This design was run with a modified .lib file in place of the original IHP SG13G2 PDK's. Gate delays, capacitances and power were changed (see the excerpt below), so these are not the results of the original IHP SG13G2. The PDK's .lef, .gds and wire RC files are unchanged.

## src/rtl/alu_decoder.sv

```systemverilog
// RV32I ALU-control decoder.
// Maps opcode/funct3/funct7 to a 4-bit ALU operation and flags illegal field combinations.
// Both results are also available one cycle later through a synchronously reset register.
module alu_decoder (
  input  logic       clk,
  input  logic       rst,
  input  logic [6:0] opcode,
  input  logic [2:0] funct3,
  input  logic [6:0] funct7,
  output logic [3:0] alu_control,
  output logic       illegal_op,
  output logic [3:0] alu_control_q,
  output logic       illegal_op_q
);

  // ALU operation encodings
  localparam logic [3:0] AluAdd   = 4'b0000;
  localparam logic [3:0] AluSub   = 4'b0001;
  localparam logic [3:0] AluAnd   = 4'b0010;
  localparam logic [3:0] AluOr    = 4'b0011;
  localparam logic [3:0] AluXor   = 4'b0100;
  localparam logic [3:0] AluSlt   = 4'b0101;
  localparam logic [3:0] AluSltu  = 4'b0110;
  localparam logic [3:0] AluSll   = 4'b0111;
  localparam logic [3:0] AluSrl   = 4'b1000;
  localparam logic [3:0] AluSra   = 4'b1001;
  localparam logic [3:0] AluLui   = 4'b1010;
  localparam logic [3:0] AluAuipc = 4'b1011;

  // RV32I major opcodes
  localparam logic [6:0] OpcLoad    = 7'b0000011;
  localparam logic [6:0] OpcOpImm   = 7'b0010011;
  localparam logic [6:0] OpcAuipc   = 7'b0010111;
  localparam logic [6:0] OpcStore   = 7'b0100011;
  localparam logic [6:0] OpcOp      = 7'b0110011;
  localparam logic [6:0] OpcLui     = 7'b0110111;
  localparam logic [6:0] OpcBranch  = 7'b1100011;
  localparam logic [6:0] OpcJal     = 7'b1101111;
  localparam logic [6:0] OpcJalr    = 7'b1100111;
  localparam logic [6:0] OpcMiscMem = 7'b0001111;
  localparam logic [6:0] OpcSystem  = 7'b1110011;

  // funct7 values accepted on R-type and shift-immediate encodings
  localparam logic [6:0] F7Base = 7'b0000000;
  localparam logic [6:0] F7Alt  = 7'b0100000;

  // Shared register/immediate arithmetic table; alt selects SUB/SRA variants.
  function automatic logic [3:0] arith_op(input logic [2:0] f3, input logic alt);
    logic [3:0] op;
    op = AluAdd;
    unique case (f3)
      3'b000:  op = alt ? AluSub : AluAdd;
      3'b001:  op = AluSll;
      3'b010:  op = AluSlt;
      3'b011:  op = AluSltu;
      3'b100:  op = AluXor;
      3'b101:  op = alt ? AluSra : AluSrl;
      3'b110:  op = AluOr;
      3'b111:  op = AluAnd;
      default: op = AluAdd;
    endcase
    return op;
  endfunction

  logic f7_is_base;
  logic f7_is_alt;

  assign f7_is_base = (funct7 == F7Base);
  assign f7_is_alt  = (funct7 == F7Alt);

  // ALU operation decode; only funct7[5] steers the result.
  always_comb begin
    alu_control = AluAdd;
    case (opcode)
      OpcOp:     alu_control = arith_op(funct3, funct7[5]);
      // ADDI has no SUB form, so bit 5 only matters for the right shifts.
      OpcOpImm:  alu_control = arith_op(funct3, funct7[5] & (funct3 == 3'b101));
      OpcLoad,
      OpcStore,
      OpcJal,
      OpcJalr:   alu_control = AluAdd;
      OpcBranch: alu_control = AluSub;
      OpcLui:    alu_control = AluLui;
      OpcAuipc:  alu_control = AluAuipc;
      default:   alu_control = AluAdd;
    endcase
  end

  // Illegal-encoding detection; independent of the ALU decode above.
  always_comb begin
    illegal_op = 1'b0;
    case (opcode)
      OpcOp: begin
        if (!f7_is_base && !f7_is_alt) begin
          illegal_op = 1'b1;
        end else if (f7_is_alt && (funct3 != 3'b000) && (funct3 != 3'b101)) begin
          illegal_op = 1'b1;
        end
      end
      OpcOpImm: begin
        if ((funct3 == 3'b001) && !f7_is_base) begin
          illegal_op = 1'b1;
        end else if ((funct3 == 3'b101) && !f7_is_base && !f7_is_alt) begin
          illegal_op = 1'b1;
        end
      end
      OpcLoad: begin
        illegal_op = (funct3 == 3'b011) || (funct3 == 3'b110) || (funct3 == 3'b111);
      end
      OpcStore: begin
        illegal_op = (funct3 >= 3'b011);
      end
      OpcBranch: begin
        illegal_op = (funct3 == 3'b010) || (funct3 == 3'b011);
      end
      OpcJalr: begin
        illegal_op = (funct3 != 3'b000);
      end
      OpcAuipc,
      OpcLui,
      OpcJal,
      OpcMiscMem,
      OpcSystem: begin
        illegal_op = 1'b0;
      end
      default: begin
        illegal_op = 1'b1;
      end
    endcase
  end

  // One-cycle registered copy of both decode results; reset forces ADD / legal.
  always_ff @(posedge clk) begin
    if (rst) begin
      alu_control_q <= AluAdd;
      illegal_op_q  <= 1'b0;
    end else begin
      alu_control_q <= alu_control;
      illegal_op_q  <= illegal_op;
    end
  end

endmodule

```

## config.mk

```make
export PLATFORM = ihp-sg13g2
export DESIGN_NAME = alu_decoder
export DESIGN_NICKNAME = d
export VERILOG_FILES = /design/src/rtl/alu_decoder.sv
export SDC_FILE = /design/constraint.sdc
export NUM_CORES = 1
export LEC_CHECK = 0
export BUFFER_PORTS_ARGS = -buffer_cell sg13g2_buf_1
export CAP_MARGIN = 20
export CORE_AREA = 35 35 98 101
export CTS_CLUSTER_DIAMETER = 100
export CTS_CLUSTER_SIZE = 7
export DETAILED_ROUTE_END_ITERATION = 7
export DIE_AREA = 0 0 133 136
export HOLD_SLACK_MARGIN = 0.05
export LIB_FILES = /design/modified/sg13g2_stdcell_typ_1p20V_25C.lib
export SLEW_MARGIN = 20
export SYNTH_ARGS = -nofsm -noshare
export SYNTH_HDL_FRONTEND = slang
export SYNTH_SLANG_ARGS = --single-unit
```

## constraint.sdc

```tcl
create_clock -name clk -period 1.5 [get_ports clk]
set_input_delay 0.3 -clock clk [delete_from_list [all_inputs] [get_ports clk]]
set_output_delay 0.3 -clock clk [all_outputs]
set_load 0.01 [all_outputs]
```

## ihp-sg13g2_excerpts/config.mk

```make
# Excerpt of ihp-sg13g2/config.mk
# A value set with ?= is a default, which the design's own settings replace.
export DONT_USE_CELLS += \
sg13g2_lgcp_1 \
sg13g2_sighold \
sg13g2_slgcp_1 \
sg13g2_dfrbp_2
export MIN_ROUTING_LAYER    ?= Metal2
export MAX_ROUTING_LAYER    ?= Metal5
```

## ihp-sg13g2_excerpts/tech.lef

```lef
# Excerpt of ihp-sg13g2/lef/sg13g2_tech.lef
LAYER Metal1
  TYPE ROUTING ;
  DIRECTION HORIZONTAL ;
  PITCH 0.42 ;
  WIDTH 0.16 ;
END Metal1
LAYER Metal2
  TYPE ROUTING ;
  DIRECTION VERTICAL ;
  PITCH 0.48 ;
  WIDTH 0.20 ;
END Metal2
LAYER Metal3
  TYPE ROUTING ;
  DIRECTION HORIZONTAL ;
  PITCH 0.42 ;
  WIDTH 0.20 ;
END Metal3
LAYER Metal4
  TYPE ROUTING ;
  DIRECTION VERTICAL ;
  PITCH 0.48 ;
  WIDTH 0.20 ;
END Metal4
LAYER Metal5
  TYPE ROUTING ;
  DIRECTION HORIZONTAL ;
  PITCH 0.42 ;
  WIDTH 0.20 ;
END Metal5
# Excerpt of ihp-sg13g2/lef/sg13g2_stdcell.lef
SITE CoreSite
  CLASS CORE ;
  SIZE 0.48 BY 3.78 ;
END CoreSite
```

## ihp-sg13g2_excerpts/setRC.tcl

```tcl
# Excerpt of ihp-sg13g2/setRC.tcl
# Resistance in kohm and capacitance in pF, per um of wire. Final timing uses extracted values instead.
set_layer_rc -layer Metal2 -resistance 2.53519E-03 -capacitance 1.69121E-04
set_layer_rc -layer Metal3 -resistance 1.54329E-03 -capacitance 1.82832E-04
set_layer_rc -layer Metal4 -resistance 6.31424E-04 -capacitance 1.66454E-04
set_layer_rc -layer Metal5 -resistance 6.84051E-04 -capacitance 8.57431E-05
set_wire_rc -signal -resistance 2.07259E-03 -capacitance 1.73072E-04
set_wire_rc -clock -resistance 2.48603E-03 -capacitance 1.44812E-04
```

## ihp-sg13g2_excerpts/modified/cells.lib

```liberty
/* Modified .lib (not the original IHP SG13G2 values) */
/* An excerpt, not the whole library; the values are the modified ones that the flow read. Cells:
   for some kinds of gate, the type with the most total area after synthesis of run 1. It also
   covers part of the worst setup path after layout of run 1. Some of that path's arcs have their
   delay table, with only the index points near the path's slews and loads. Where several tables fit
   an arc's edges, the slowest sets its delay; tables that set no delay on this path are left out.
   Further tables are examples, with their first few index points only. Everything else is left out.
   */
/* /design/modified/sg13g2_stdcell_typ_1p20V_25C.lib (modified) */
library (sg13g2_stdcell_typ_1p20V_25C) {
  delay_model : table_lookup;
  capacitive_load_unit (1,pf);
  leakage_power_unit : "1pW";
  time_unit : "1ns";
  voltage_unit : "1V";
  input_threshold_pct_fall : 50;
  input_threshold_pct_rise : 50;
  nom_voltage : 1.2;
  output_threshold_pct_fall : 50;
  output_threshold_pct_rise : 50;
  slew_lower_threshold_pct_fall : 20;
  slew_lower_threshold_pct_rise : 20;
  slew_upper_threshold_pct_fall : 80;
  slew_upper_threshold_pct_rise : 80;
  power_lut_template (POWER_7x7ds1) {
    variable_1 : input_transition_time;
    variable_2 : total_output_net_capacitance;
  }
  lu_table_template (TIMING_DELAY_7x7ds1) {
    variable_1 : input_net_transition;
    variable_2 : total_output_net_capacitance;
  }
  power_lut_template (passive_POWER_7x1ds1) {
    variable_1 : input_transition_time;
  }
  cell (sg13g2_a21oi_1) {
    area : 9.072;
    cell_leakage_power : 145.386;
    pin (Y) {
      direction : "output";
      function : "!((A1*A2)+B1)";
      internal_power () {
        related_pin : "B1";
        rise_power (POWER_7x7ds1) {
          index_1 ("0.0186, 0.0966");
          index_2 ("0.001, 0.0234, 0.039");
          values ( \
            "0.00205045, 0.00245955, 0.00242181", \
            "0.0019961, 0.00223201, 0.00227592" \
          );
        }
      }
    }
    pin (A1) {
      direction : "input";
      capacitance : 0.00244128;
    }
    pin (A2) {
      direction : "input";
      capacitance : 0.00247009;
    }
    pin (B1) {
      direction : "input";
      capacitance : 0.00233141;
    }
  }
  cell (sg13g2_a221oi_1) {
    area : 14.5152;
    pin (Y) {
      direction : "output";
      function : "!((A1*A2)+(B1*B2)+C1)";
      timing () {
        related_pin : "A1";
        timing_sense : negative_unate;
        timing_type : combinational;
        when : "(A2 * B1 * !B2 * !C1)";
        cell_rise (TIMING_DELAY_7x7ds1) {
          index_1 ("0.0186, 0.0966");
          index_2 ("0.001, 0.0234");
          values ( \
            "0.142031, 0.408776", \
            "0.179732, 0.449274" \
          );
        }
      }
    }
    pin (A1) {
      direction : "input";
      capacitance : 0.00240291;
    }
    pin (A2) {
      direction : "input";
      capacitance : 0.002432;
    }
    pin (B1) {
      direction : "input";
      capacitance : 0.00236887;
    }
    pin (B2) {
      direction : "input";
      capacitance : 0.00244668;
    }
    pin (C1) {
      direction : "input";
      capacitance : 0.00231328;
    }
  }
  cell (sg13g2_buf_1) {
    area : 7.2576;
    pin (X) {
      direction : "output";
      function : "A";
      timing () {
        related_pin : "A";
        timing_sense : positive_unate;
        timing_type : combinational;
        cell_rise (TIMING_DELAY_7x7ds1) {
          index_1 ("0.0186, 0.0966, 0.174");
          index_2 ("0.001, 0.0234");
          values ( \
            "0.0705753, 0.163747", \
            "0.117824, 0.211904", \
            "0.147379, 0.242506" \
          );
        }
      }
    }
    pin (A) {
      direction : "input";
      capacitance : 0.00224076;
    }
  }
  cell (sg13g2_buf_4) {
    area : 14.5152;
    cell_leakage_power : 330.607;
    pin (X) {
      direction : "output";
      function : "A";
    }
    pin (A) {
      direction : "input";
      capacitance : 0.00366513;
    }
  }
  cell (sg13g2_buf_8) {
    area : 23.5872;
    pin (X) {
      direction : "output";
      function : "A";
      timing () {
        related_pin : "A";
        timing_sense : positive_unate;
        timing_type : combinational;
        cell_fall (TIMING_DELAY_7x7ds1) {
          index_1 ("0.0186, 0.0966");
          index_2 ("0.001, 0.1872");
          values ( \
            "0.0895179, 0.182589", \
            "0.142281, 0.23707" \
          );
        }
      }
    }
    pin (A) {
      direction : "input";
      capacitance : 0.00848012;
    }
  }
  cell (sg13g2_dfrbpq_1) {
    area : 48.9888;
    cell_leakage_power : 678.986;
    pin (Q) {
      direction : "output";
      function : "IQ";
      timing () {
        related_pin : "CLK";
        timing_sense : non_unate;
        timing_type : rising_edge;
        cell_rise (TIMING_DELAY_7x7ds1) {
          index_1 ("0.0186, 0.0966");
          index_2 ("0.001, 0.0234");
          values ( \
            "0.154749, 0.21934", \
            "0.191944, 0.257105" \
          );
        }
      }
    }
    pin (CLK) {
      direction : "input";
      capacitance : 0.00235423;
      internal_power () {
        rise_power (passive_POWER_7x1ds1) {
          index_1 ("0.0186, 0.0966");
          values ( \
            "0.0101631, 0.00980766" \
          );
        }
      }
    }
    pin (D) {
      direction : "input";
      capacitance : 0.00120668;
    }
    pin (RESET_B) {
      direction : "input";
      capacitance : 0.00432366;
    }
    ff (IQ,IQN) {
      clear : "RESET_B'";
      clocked_on : "CLK";
      next_state : "D";
    }
  }
  cell (sg13g2_inv_1) {
    area : 5.4432;
    cell_leakage_power : 47.2524;
    pin (Y) {
      direction : "output";
      function : "!(A)";
      timing () {
        related_pin : "A";
        timing_sense : negative_unate;
        timing_type : combinational;
        cell_rise (TIMING_DELAY_7x7ds1) {
          index_1 ("0.0186, 0.0966, 0.174");
          index_2 ("0.001, 0.0234");
          values ( \
            "0.0232381, 0.0959335", \
            "0.0450117, 0.143938", \
            "0.055889, 0.181964" \
          );
        }
      }
    }
    pin (A) {
      direction : "input";
      capacitance : 0.00263805;
    }
  }
  cell (sg13g2_nand2_1) {
    area : 7.2576;
    cell_leakage_power : 104.807;
    pin (Y) {
      direction : "output";
      function : "!(A*B)";
    }
    pin (A) {
      direction : "input";
      capacitance : 0.00245304;
    }
    pin (B) {
      direction : "input";
      capacitance : 0.0025314;
    }
  }
  cell (sg13g2_nand2_2) {
    area : 10.8864;
    pin (Y) {
      direction : "output";
      function : "!(A*B)";
      timing () {
        related_pin : "A";
        timing_sense : negative_unate;
        timing_type : combinational;
        cell_fall (TIMING_DELAY_7x7ds1) {
          index_1 ("0.0186, 0.0966");
          index_2 ("0.001, 0.0468");
          values ( \
            "0.0416385, 0.19273", \
            "0.0729963, 0.254827" \
          );
        }
      }
    }
    pin (A) {
      direction : "input";
      capacitance : 0.00475288;
    }
    pin (B) {
      direction : "input";
      capacitance : 0.00485616;
    }
  }
  cell (sg13g2_nand3b_1) {
    area : 12.7008;
    pin (Y) {
      direction : "output";
      function : "!(!A_N*B*C)";
      timing () {
        related_pin : "A_N";
        timing_sense : positive_unate;
        timing_type : combinational;
        cell_rise (TIMING_DELAY_7x7ds1) {
          index_1 ("0.0186, 0.0966");
          index_2 ("0.001, 0.0234");
          values ( \
            "0.0823619, 0.17925", \
            "0.13252, 0.230358" \
          );
        }
      }
    }
    pin (A_N) {
      direction : "input";
      capacitance : 0.00188918;
    }
    pin (B) {
      direction : "input";
      capacitance : 0.00252713;
    }
    pin (C) {
      direction : "input";
      capacitance : 0.00254136;
    }
  }
  cell (sg13g2_nor2_1) {
    area : 7.2576;
    cell_leakage_power : 78.7773;
    pin (Y) {
      direction : "output";
      function : "!(A+B)";
      internal_power () {
        related_pin : "B";
        rise_power (POWER_7x7ds1) {
          index_1 ("0.0186, 0.0966");
          index_2 ("0.001, 0.0234, 0.039");
          values ( \
            "0.00154586, 0.001835, 0.00183673", \
            "0.00148813, 0.00165971, 0.00168429" \
          );
        }
      }
    }
    pin (A) {
      direction : "input";
      capacitance : 0.00304068;
    }
    pin (B) {
      direction : "input";
      capacitance : 0.00291906;
    }
  }
  cell (sg13g2_nor2b_2) {
    area : 12.7008;
    pin (Y) {
      direction : "output";
      function : "!(A+!B_N)";
      timing () {
        related_pin : "B_N";
        timing_sense : positive_unate;
        timing_type : combinational;
        cell_rise (TIMING_DELAY_7x7ds1) {
          index_1 ("0.0966, 0.174");
          index_2 ("0.001, 0.0468, 0.078");
          values ( \
            "0.104926, 0.226914, 0.307989", \
            "0.127647, 0.250349, 0.331393" \
          );
        }
      }
    }
    pin (A) {
      direction : "input";
      capacitance : 0.00567165;
    }
    pin (B_N) {
      direction : "input";
      capacitance : 0.00268047;
    }
  }
  cell (sg13g2_nor3_2) {
    area : 16.3296;
    pin (Y) {
      direction : "output";
      function : "!(A+B+C)";
      timing () {
        related_pin : "B";
        timing_sense : negative_unate;
        timing_type : combinational;
        cell_fall (TIMING_DELAY_7x7ds1) {
          index_1 ("0.0186, 0.0966");
          index_2 ("0.001, 0.0468");
          values ( \
            "0.0233966, 0.071134", \
            "0.0477112, 0.113318" \
          );
        }
      }
    }
    pin (A) {
      direction : "input";
      capacitance : 0.00575969;
    }
    pin (B) {
      direction : "input";
      capacitance : 0.0057518;
    }
    pin (C) {
      direction : "input";
      capacitance : 0.00557185;
    }
  }
  cell (sg13g2_o21ai_1) {
    area : 9.072;
    cell_leakage_power : 195.026;
    pin (Y) {
      direction : "output";
      function : "!((A1+A2)*B1)";
      timing () {
        related_pin : "A1";
        timing_sense : negative_unate;
        timing_type : combinational;
        cell_rise (TIMING_DELAY_7x7ds1) {
          index_1 ("0.0186, 0.0966, 0.174");
          index_2 ("0.001, 0.0234, 0.039");
          values ( \
            "0.0688467, 0.230336, 0.340914", \
            "0.0982087, 0.263713, 0.374582", \
            "0.117301, 0.292278, 0.403553" \
          );
        }
      }
    }
    pin (A1) {
      direction : "input";
      capacitance : 0.00229265;
    }
    pin (A2) {
      direction : "input";
      capacitance : 0.00227161;
    }
    pin (B1) {
      direction : "input";
      capacitance : 0.00218255;
    }
  }
  cell (sg13g2_or4_1) {
    area : 14.5152;
    cell_leakage_power : 96.805;
    pin (X) {
      direction : "output";
      function : "(A+B+C+D)";
      timing () {
        related_pin : "A";
        timing_sense : positive_unate;
        timing_type : combinational;
        cell_rise (TIMING_DELAY_7x7ds1) {
          index_1 ("0.0186, 0.0966");
          index_2 ("0.001, 0.0234");
          values ( \
            "0.0898415, 0.182464", \
            "0.147138, 0.239557" \
          );
        }
      }
    }
    pin (A) {
      direction : "input";
      capacitance : 0.00225143;
    }
    pin (B) {
      direction : "input";
      capacitance : 0.00217252;
    }
    pin (C) {
      direction : "input";
      capacitance : 0.00214402;
    }
    pin (D) {
      direction : "input";
      capacitance : 0.00207259;
    }
  }
  cell (sg13g2_tiehi) {
    area : 7.2576;
    cell_leakage_power : 48.7755;
    pin (L_HI) {
      direction : "output";
      function : "1";
    }
  }
  cell (sg13g2_xor2_1) {
    area : 14.5152;
    cell_leakage_power : 173.728;
    pin (X) {
      direction : "output";
      function : "(A^B)";
      timing () {
        related_pin : "A";
        timing_sense : non_unate;
        timing_type : combinational;
        cell_rise (TIMING_DELAY_7x7ds1) {
          index_1 ("0.0186, 0.0966, 0.174");
          index_2 ("0.001, 0.0234");
          values ( \
            "0.0458064, 0.14872", \
            "0.0681249, 0.174538", \
            "0.081783, 0.196271" \
          );
        }
      }
    }
    pin (A) {
      direction : "input";
      capacitance : 0.00384933;
    }
    pin (B) {
      direction : "input";
      capacitance : 0.00344086;
    }
  }
}
```

Results with the modified .lib:
# ---- Use of the excerpt's cells after synthesis of run 1
# cell_type count total_area_um2
set synth_cell_usage {}
lappend synth_cell_usage {dfrbpq_1 5 244.9}
lappend synth_cell_usage {nor2_1 10 72.6}
lappend synth_cell_usage {a21oi_1 5 45.4}
lappend synth_cell_usage {o21ai_1 5 45.4}
lappend synth_cell_usage {nand2_1 5 36.3}
lappend synth_cell_usage {nand3b_1 2 25.4}
lappend synth_cell_usage {inv_1 3 16.3}
lappend synth_cell_usage {a221oi_1 1 14.5}
lappend synth_cell_usage {buf_4 1 14.5}
lappend synth_cell_usage {or4_1 1 14.5}
lappend synth_cell_usage {xor2_1 1 14.5}
lappend synth_cell_usage {buf_1 1 7.3}
lappend synth_cell_usage {tiehi 1 7.3}
lappend synth_cell_usage {{other types (9)} 24 230.4}
lappend synth_cell_usage {total 65 789.2}

# ---- Cell delays on the worst setup path of the routed design of run 1
# Loads are pin plus wire capacitance. Wire resistance can move a delay away from a plain table lookup.
dict set report layout_launch {
  path_type {input -> output}
  port_arrival_ns 0.3000
}
# cell_type arc edge_in_out wire_delay_in_ns input_slew_ns fanout load_pF arc_delay_ns
set layout_path_arcs {}
lappend layout_path_arcs {buf_1 A->X rise->rise 0.0001 0.0002 2 0.0054 0.0776}
lappend layout_path_arcs {nand3b_1 A_N->Y rise->rise 0.0000 0.0432 2 0.0092 0.1339}
lappend layout_path_arcs {buf_2 A->X rise->rise 0.0001 0.0889 3 0.0166 0.1618}
lappend layout_path_arcs {nor3_2 B->Y rise->fall 0.0001 0.0652 1 0.0032 0.0407}
lappend layout_path_arcs {a221oi_1 A1->Y fall->rise 0.0000 0.0280 1 0.0035 0.1763}
lappend layout_path_arcs {nor2b_2 B_N->Y rise->rise 0.0000 0.1505 2 0.0083 0.1402}
lappend layout_path_arcs {nand2_2 A->Y rise->fall 0.0001 0.0580 1 0.0107 0.0928}
lappend layout_path_arcs {buf_8 A->X fall->fall 0.0002 0.0730 1 0.0141 0.1329}
dict set report layout_capture {
  t_arrival_ns 1.2571
  t_required_ns 1.2000
  slack_ns -0.0571
}

Results with the modified .lib:
==> results.yml, run 1 <==
detailed_routing:
  first_pass_iters: 4
  drt_iter0_markers: 20
  vias_per_cell: 4.77
  drcViolationCount: 0
  route.detailed.wl_per_inst_um: 21.8
  finalWirelength_um: 2620
  num_vias: 572
  ant_nets: 0
placed_design:
  gp_congestion: 0.523
  dp_hpwl_um: 2350
  portBuffers: 28
yosys:
  synth_compound_area_frac: 0.179
  yosys.area_share.simple: 0.423
  syn_area_um2: 789
  postSynthAreaPerCell_um2: 12.1
  synth_xor_area_frac: 0.0184
  synth_top_flop_cell: "dfrbpq_1"
  seq_area_frac_synth: 0.310
  syn-instance-count: 65
  ys.warnings.count: 1
  synth_comb_area_leader: "simple AND/OR/NAND/NOR gates"
  synth_seq_cells: 5
  muxShareOfSynthArea: 0
  ys_types: 22
global_routing:
  grt_pass1_vias: 614
  antenna_found_initial: 0
  grt_max_degree: 9
  grt_first_pass_wirelength_um: 3950
  track_usage: 0.0206
  globalRouteOverflowTotal: 0
setup_path:
  crit_required_ns: 1.20
  crit_slowest_cell: "a221oi_1"
  worstSetupStartpointType: "primary input"
  cp-end-kind: "output pin"
  crit_fanout: 3
  cp_data_arrival_time_ns: 1.26
  critical_path.top_delay_family: "simple AND/OR/NAND/NOR gates"
  path_class: "in -> out"
  path_buf_inv: 3
  crit_chain: "buf_1, nand3b_1, buf_2, nor3_2, a221oi_1, nor2b_2, nand2_2, buf_8"
  slowest_delay_ns: 0.18
finish:
  final_layout_size_suffix_gt1_frac: 0.200
  final_cell_mix: "buf_1 (37), buf_2 (15), nor2_1 (10)"
  multiInputGateArea_um2: 523
  layout_commonest_cell: "buf_1"
  antennaDiodeCount: 0
  seqCellArea_um2: 245
  num-nets-final: 140
  area_growth_pct: 63.9
  n_fill_cell: 262
power:
  power_density_nw_per_um2: 222
  peakVddDrop_uv: 277
  p_leak_nw: 140
  finalPower_uw: 287
sta:
  maxSlewViolCount: 0
  drv_fanout: 0
  fmax_mhz: 642
  period_share: 1.04
  setup_ws_ns: -0.0571
  period_minus_slack_ns: 1.56
  finalHoldViolations: 0
  finalSetupViolations: 1
  rsz0062_at_grt: "yes"
  worst_slew_pin_slew_ns: 0.182
  fin_setup_tns_ns: -0.0571
  relSlewSlack: 0.927
cts:
  clk_path_buf_depth: 2
  clock-root-buffer: "buf_2"
  cts_buffers: 3
  cts_tree: "done"
  clock_sinks: 5
  path_clk_slew_ns: 0.05
  cts_max_level: 1
die:
  coreArea_um2: 3800
  chipHeight_um: 136
  taps: 0
  start_util: 0.208
  die_w_um: 133
  rows: 16
  io_pins: 29
  dieArea_um2: 18100
outcome:
  status: "complete, but fails checks"
  failed_checks: "negative setup slack"
min_path:
  hold_path.class: "in -> reg"
flow_run:
  drv_cap: 0
==> area by class of cell <==
| cell class | instances | area share |
|---|---|---|
| multi-input cells | 53 | 0.404 |
| flip-flops and latches | 5 | 0.189 |
| repair buffers | 50 | 0.338 |
| tie cells | 5 | 0.0281 |
| clock buffers | 4 | 0.0281 |
| inverters | 3 | 0.0126 |
==> per-stage QoR <==
step / instances / hold slack [ns] / worst slack (ns) / area, µm² / util
after detailed placement: 114 / 0.530 / -0.109 / 1140 / 0.300
final: 120 / 0.302 / -0.0571 / 1290 / 0.340
after global routing: 120 / 0.304 / -0.145 / 1290 / 0.340
after CTS: 120 / 0.303 / -0.0546 / 1260 / 0.331
after floorplan: 69 / 0.350 / 0.00259 / 818 / -
after global placement: 114 / 0.534 / -0.101 / 1140 / 0.300
==> registers in the layout (all words and copies together), names as in the netlist <==
name and count:
alu_control_q 4, illegal_op_q 1
==> report_power, final <==
part	internal (mW)	total, mW	switching [mW]
Sequential	0.167	0.167	0.000252
Clock	0.0294	0.0623	0.0327
Combinational	0.0233	0.0573	0.0340
Total	0.220	0.287	0.0670
==> Yosys cell counts (2+ instances only) <==
master    count  area, µm²
nor2_1       10       72.6
nor2b_1       7       63.5
nor3_1        6       54.4
a21oi_1       5       45.4
dfrbpq_1      5        245
nand2_1       5       36.3
o21ai_1       5       45.4
inv_1         3       16.3
nand2b_1      3       27.2
a22oi_1       2       21.7
nand3b_1      2       25.4
nor4_1        2       21.8
==> final timing paths <==
path,startpoint,endpoint,slack [ns],depth (start not counted)
worst min-delay path,rst,alu_control_q[2],0.30,2
worst max-delay path,opcode[3],illegal_op,-0.06,8
==> repair_timing <==
item / CTS / global route
setup buffers: 2 / 1
gates resized for setup: 14 / 6
pin swaps: 6 / 3
setup endpoints to repair: 3 / 5
cloned: 0 / 0
hold buffers: 0 / 0
==> metal layers <==
metal / global-route usage / routed length [µm] / vias to the layer above
Metal1: - / - / 331
Metal4: 0 / 70 / 0
Metal2: 0.0543 / 1430 / 235
Metal5: 0 / 0 / -
Metal3: 0.0311 / 1130 / 6
==> logic make-up after synthesis <==
family | after synthesis
other | 1
AND/OR/NAND/NOR | 38
AO/OA/AOI/OAI | 14
flip-flops | 5
XOR/XNOR | 1
buffers and inverters | 6
Note: power is estimated with default switching activity, not from simulation.
==> run 2: changes to the inputs <==
Settings changed: MAX_ROUTING_LAYER set to Metal4.
Results with the modified .lib:
==> results.yml, run 2 (synthesis gave the netlist of run 1 again) <==
global_routing:
  track_usage: 0.0287
  grt_first_pass_wirelength_um: 3950
  metal2_usage: 0.0543
  use_metal4: 0
  antenna_found_initial: 0
  grt-busiest-layer: "Metal2"
  grt_use_metal3: 0.0311
  grt_pass1_vias: 618
  grt_max_degree: 9
  globalRouteOverflowTotal: 0
sta:
  period_share: 1.04
  fmax_mhz: 643
  relSlewSlack: 0.929
  maxSlewViolCount: 0
  period_minus_slack_ns: 1.56
  worst_slew_pin_slew_ns: 0.178
  setup_ws_ns: -0.0555
  rsz0062_at_grt: "yes"
  finalHoldViolations: 0
  finalSetupViolations: 1
  drv_fanout: 0
power:
  switchingPower_uw: 67.2
  peakVddDrop_uv: 276
  sequentialPowerShare: 0.583
  p_comb_frac: 0.200
  power_density_nw_per_um2: 222
  p_leak_nw: 140
  intPower_uw: 220
  swShare: 0.234
  clkPwrFrac: 0.217
finish:
  n_fill_cell: 262
  multiInputGateArea_um2: 523
  num-nets-final: 140
  layout_commonest_cell: "buf_1"
  fin_area_um2: 1290
  regMostFlops: "alu_control_q"
  antennaDiodeCount: 0
  final_layout_size_suffix_gt1_frac: 0.200
  largest_register_ff_count: 4
  reg_top3: "alu_control_q x4, illegal_op_q x1"
  layoutNonFillerInstCount: 120
  seqCellArea_um2: 245
  final_cell_mix: "buf_1 (37), buf_2 (15), nor2_1 (10)"
  area_growth_pct: 63.9
flow_run:
  drv_cap: 0
detailed_routing:
  drcViolationCount: 0
  num_vias: 571
  vias_per_cell: 4.76
  drt_iter0_markers: 25
  route.detailed.wl_per_inst_um: 21.9
  ant_nets: 0
  first_pass_iters: 3
  finalWirelength_um: 2630
placed_design:
  place_inst: 114
  place_area_um2: 1140
  gp_congestion: 0.648
  dp_hpwl_um: 2350
  portBuffers: 28
setup_path:
  cp-end-kind: "output pin"
  crit_fanout: 3
  worstSetupStartpointType: "primary input"
  crit_required_ns: 1.20
  cp_data_arrival_time_ns: 1.26
  path_class: "in -> out"
die:
  io_pins: 29
  die_w_um: 133
  start_util: 0.208
  rows: 16
  taps: 0
  dieArea_um2: 18100
  chipHeight_um: 136
  coreArea_um2: 3800
cts:
  cts_buffers: 3
  clock-root-buffer: "buf_2"
  cts_tree: "done"
  path_clk_slew_ns: 0.05
  cts_max_level: 1
  clk_path_buf_depth: 2
  clock_sinks: 5
outcome:
  status: "complete, but fails checks"
  failed_checks: "negative setup slack"
min_path:
  hold_path.class: "in -> reg"
==> run 2: cell type report <==
type	count	area share
multi-input cells	53	0.404
repair buffers	50	0.338
flip-flops and latches	5	0.189
clock buffers	4	0.0281
tie cells	5	0.0281
inverters	3	0.0126
==> run 2: per-stage QoR <==
step	TNS [ns]	hold slack, ns	power, mW	utilization	worst slack, ns
floorplan	0	0.350	0.193	-	0.00259
global placement	-0.225	0.534	0.218	0.300	-0.101
detailed placement	-0.254	0.530	0.220	0.300	-0.109
global route	-0.311	0.304	0.299	0.340	-0.145
CTS	-0.0546	0.303	0.285	0.331	-0.0546
finish	-0.0555	0.302	0.287	0.340	-0.0555
==> run 2: power by group through the flow <==
stage / sequential [mW] / clock (mW) / combinational (mW)
3_5_place_dp: 0.170 / 0 / 0.0499
5_1_grt: 0.167 / 0.0652 / 0.0660
2_1_floorplan: 0.170 / 0 / 0.0229
4_1_cts: 0.167 / 0.0629 / 0.0554
3_3_place_gp: 0.170 / 0 / 0.0484
6_report: 0.167 / 0.0623 / 0.0575
==> run 2: timing repair <==
action	in CTS	in global routing
cloned	0	0
setup buffers	2	1
hold buffers	0	0
pin swaps	6	3
gates resized for setup	14	6
setup endpoints to repair	3	5
==> run 2: worst paths after layout <==
check                      from               end  depth (start not counted)
worst max-delay path  opcode[3]        illegal_op                          8
worst min-delay path        rst  alu_control_q[2]                          2
==> run 2: worst max-delay path, stage by stage <==
cell and delay (ns):
buf_1 0.08, nand3b_1 0.13, buf_2 0.16, nor3_2 0.04
a221oi_1 0.18, nor2b_2 0.14, nand2_2 0.09, buf_8 0.13
==> run 2: per-layer routing <==
| layer | wire length, µm | up-vias | part of all wire |
|---|---|---|---|
| Metal1 | - | 331 | - |
| Metal2 | 1510 | 240 | 0.57 |
| Metal3 | 1120 | 0 | 0.43 |
| Metal4 | 0 | 0 | 0 |
| Metal5 | 0 | - | 0 |
==> run 3: changes to the inputs <==
Settings changed: BUFFER_PORTS_ARGS -buffer_cell sg13g2_buf_1 to unset, DONT_BUFFER_PORTS set to 1, RECOVER_POWER set to 50.
Results with the modified .lib:
==> results.yml, run 3 (synthesis gave the netlist of run 1 again) <==
outcome:
  status: "finished, final reports clean"
setup_path:
  path_class: "in -> out"
  cp_data_arrival_time_ns: 1.14
  cp-end-kind: "output pin"
  worstSetupStartpointType: "primary input"
  crit_required_ns: 1.20
  crit_fanout: 3
min_path:
  hold_path.class: "in -> reg"
power:
  p_leak_nw: 156
  power_density_nw_per_um2: 298
  peakVddDrop_uv: 355
  finalPower_uw: 253
cts:
  cts_max_level: 1
  post-cts-setup-buffers: 0
  cts_tree: "done"
  hold_buffers: 0
  cts_buffers: 3
  clock_sinks: 5
  path_clk_slew_ns: 0.05
  clk_path_buf_depth: 2
  clock-root-buffer: "buf_2"
global_routing:
  grt_pass1_vias: 427
  antenna_found_initial: 0
  grt_max_degree: 12
  globalRouteOverflowTotal: 0
  track_usage: 0.0254
  grt_first_pass_wirelength_um: 3250
sta:
  finalSetupViolations: 0
  rsz0062_at_grt: "yes"
  fmax_mhz: 695
  period_share: 0.960
  drv_fanout: 0
  finalHoldViolations: 0
  period_minus_slack_ns: 1.44
  worst_slew_pin_slew_ns: 0.244
  relSlewSlack: 0.903
  maxSlewViolCount: 0
detailed_routing:
  vias_per_cell: 5.81
  wl_metal2_um: 1290
  drcViolationCount: 0
  wl_metal4_um: 40
  wl_metal3_um: 1080
  num_vias: 418
  ant_nets: 0
  first_pass_iters: 4
  finalWirelength_um: 2420
  route.detailed.wl_per_inst_um: 33.6
  drt_iter0_markers: 2
finish:
  regMostFlops: "alu_control_q"
  layout_commonest_cell: "nor2_1"
  largest_register_ff_count: 4
  antennaDiodeCount: 0
  num-nets-final: 92
  multiInputGateArea_um2: 501
  reg_top3: "alu_control_q x4, illegal_op_q x1"
  area_growth_pct: 7.59
  layoutNonFillerInstCount: 72
  final_layout_size_suffix_gt1_frac: 0.0972
  final_cell_mix: "nor2_1 (10), nor2b_1 (7)"
  n_fill_cell: 292
  seqCellArea_um2: 245
die:
  io_pins: 29
  rows: 16
  start_util: 0.208
  coreArea_um2: 3800
  taps: 0
  die_w_um: 133
  chipHeight_um: 136
  dieArea_um2: 18100
placed_design:
  gp_congestion: 0.637
  dp_hpwl_um: 2150
  portBuffers: 0
  place_inst: 68
flow_run:
  drv_cap: 0
## run 3: changes by cell type in the layout (fill, tap and decap cells not counted), sizes merged
cell,previous run,this run
buf,54,6
## run 3: final timing paths
path / start / slack [ns] / to / cells after the start
max: opcode[3] / 0.06 / illegal_op / 4
min: rst / 0.13 / alu_control_q[0] / 1
## run 3: repair_timing
action / in CTS / in global routing
resized for setup: 0 / 2
endpoints found under the setup margin: 0 / 2
hold endpoints to repair: 0 / 0
## run 3: final cells by class
| cell class | count | share of cell area |
|---|---|---|
| clock buffers | 4 | 0.0427 |
| repair buffers | 2 | 0.0171 |
| multi-input cells | 53 | 0.590 |
| flip-flops and latches | 5 | 0.288 |
| tie cells | 5 | 0.0427 |
| inverters | 3 | 0.0192 |
## run 3: per-stage QoR
step / area (µm²) / hold slack, ns / setup WS (ns) / setup TNS (ns) / util
floorplan: 818 / 0.350 / 0.00259 / 0 / -
global placement: 802 / 0.353 / 0.0362 / 0 / 0.211
detailed placement: 802 / 0.355 / 0.0119 / 0 / 0.211
CTS: 838 / 0.131 / 0.0119 / 0 / 0.220
global route: 849 / 0.108 / -0.0284 / -0.0284 / 0.223
finish: 849 / 0.132 / 0.0604 / 0 / 0.223
## run 3: layer usage
| metal | GRT usage | up-vias | share of wire |
|---|---|---|---|
| Metal1 | - | 234 | - |
| Metal2 | 0.0451 | 176 | 0.53 |
| Metal3 | 0.0297 | 8 | 0.45 |
| Metal4 | 0 | 0 | 0.017 |
| Metal5 | - | - | 0 |
## run 3: critical path: stages
cell      delay (ns)
nand3b_1        0.22
or2_1           0.21
or4_1           0.31
nand2_2         0.10
## run 3: where the power goes
part,internal [mW],switching [mW]
registers,0.167,0.00124
clock network,0.0294,0.0302
logic,0.00993,0.0149
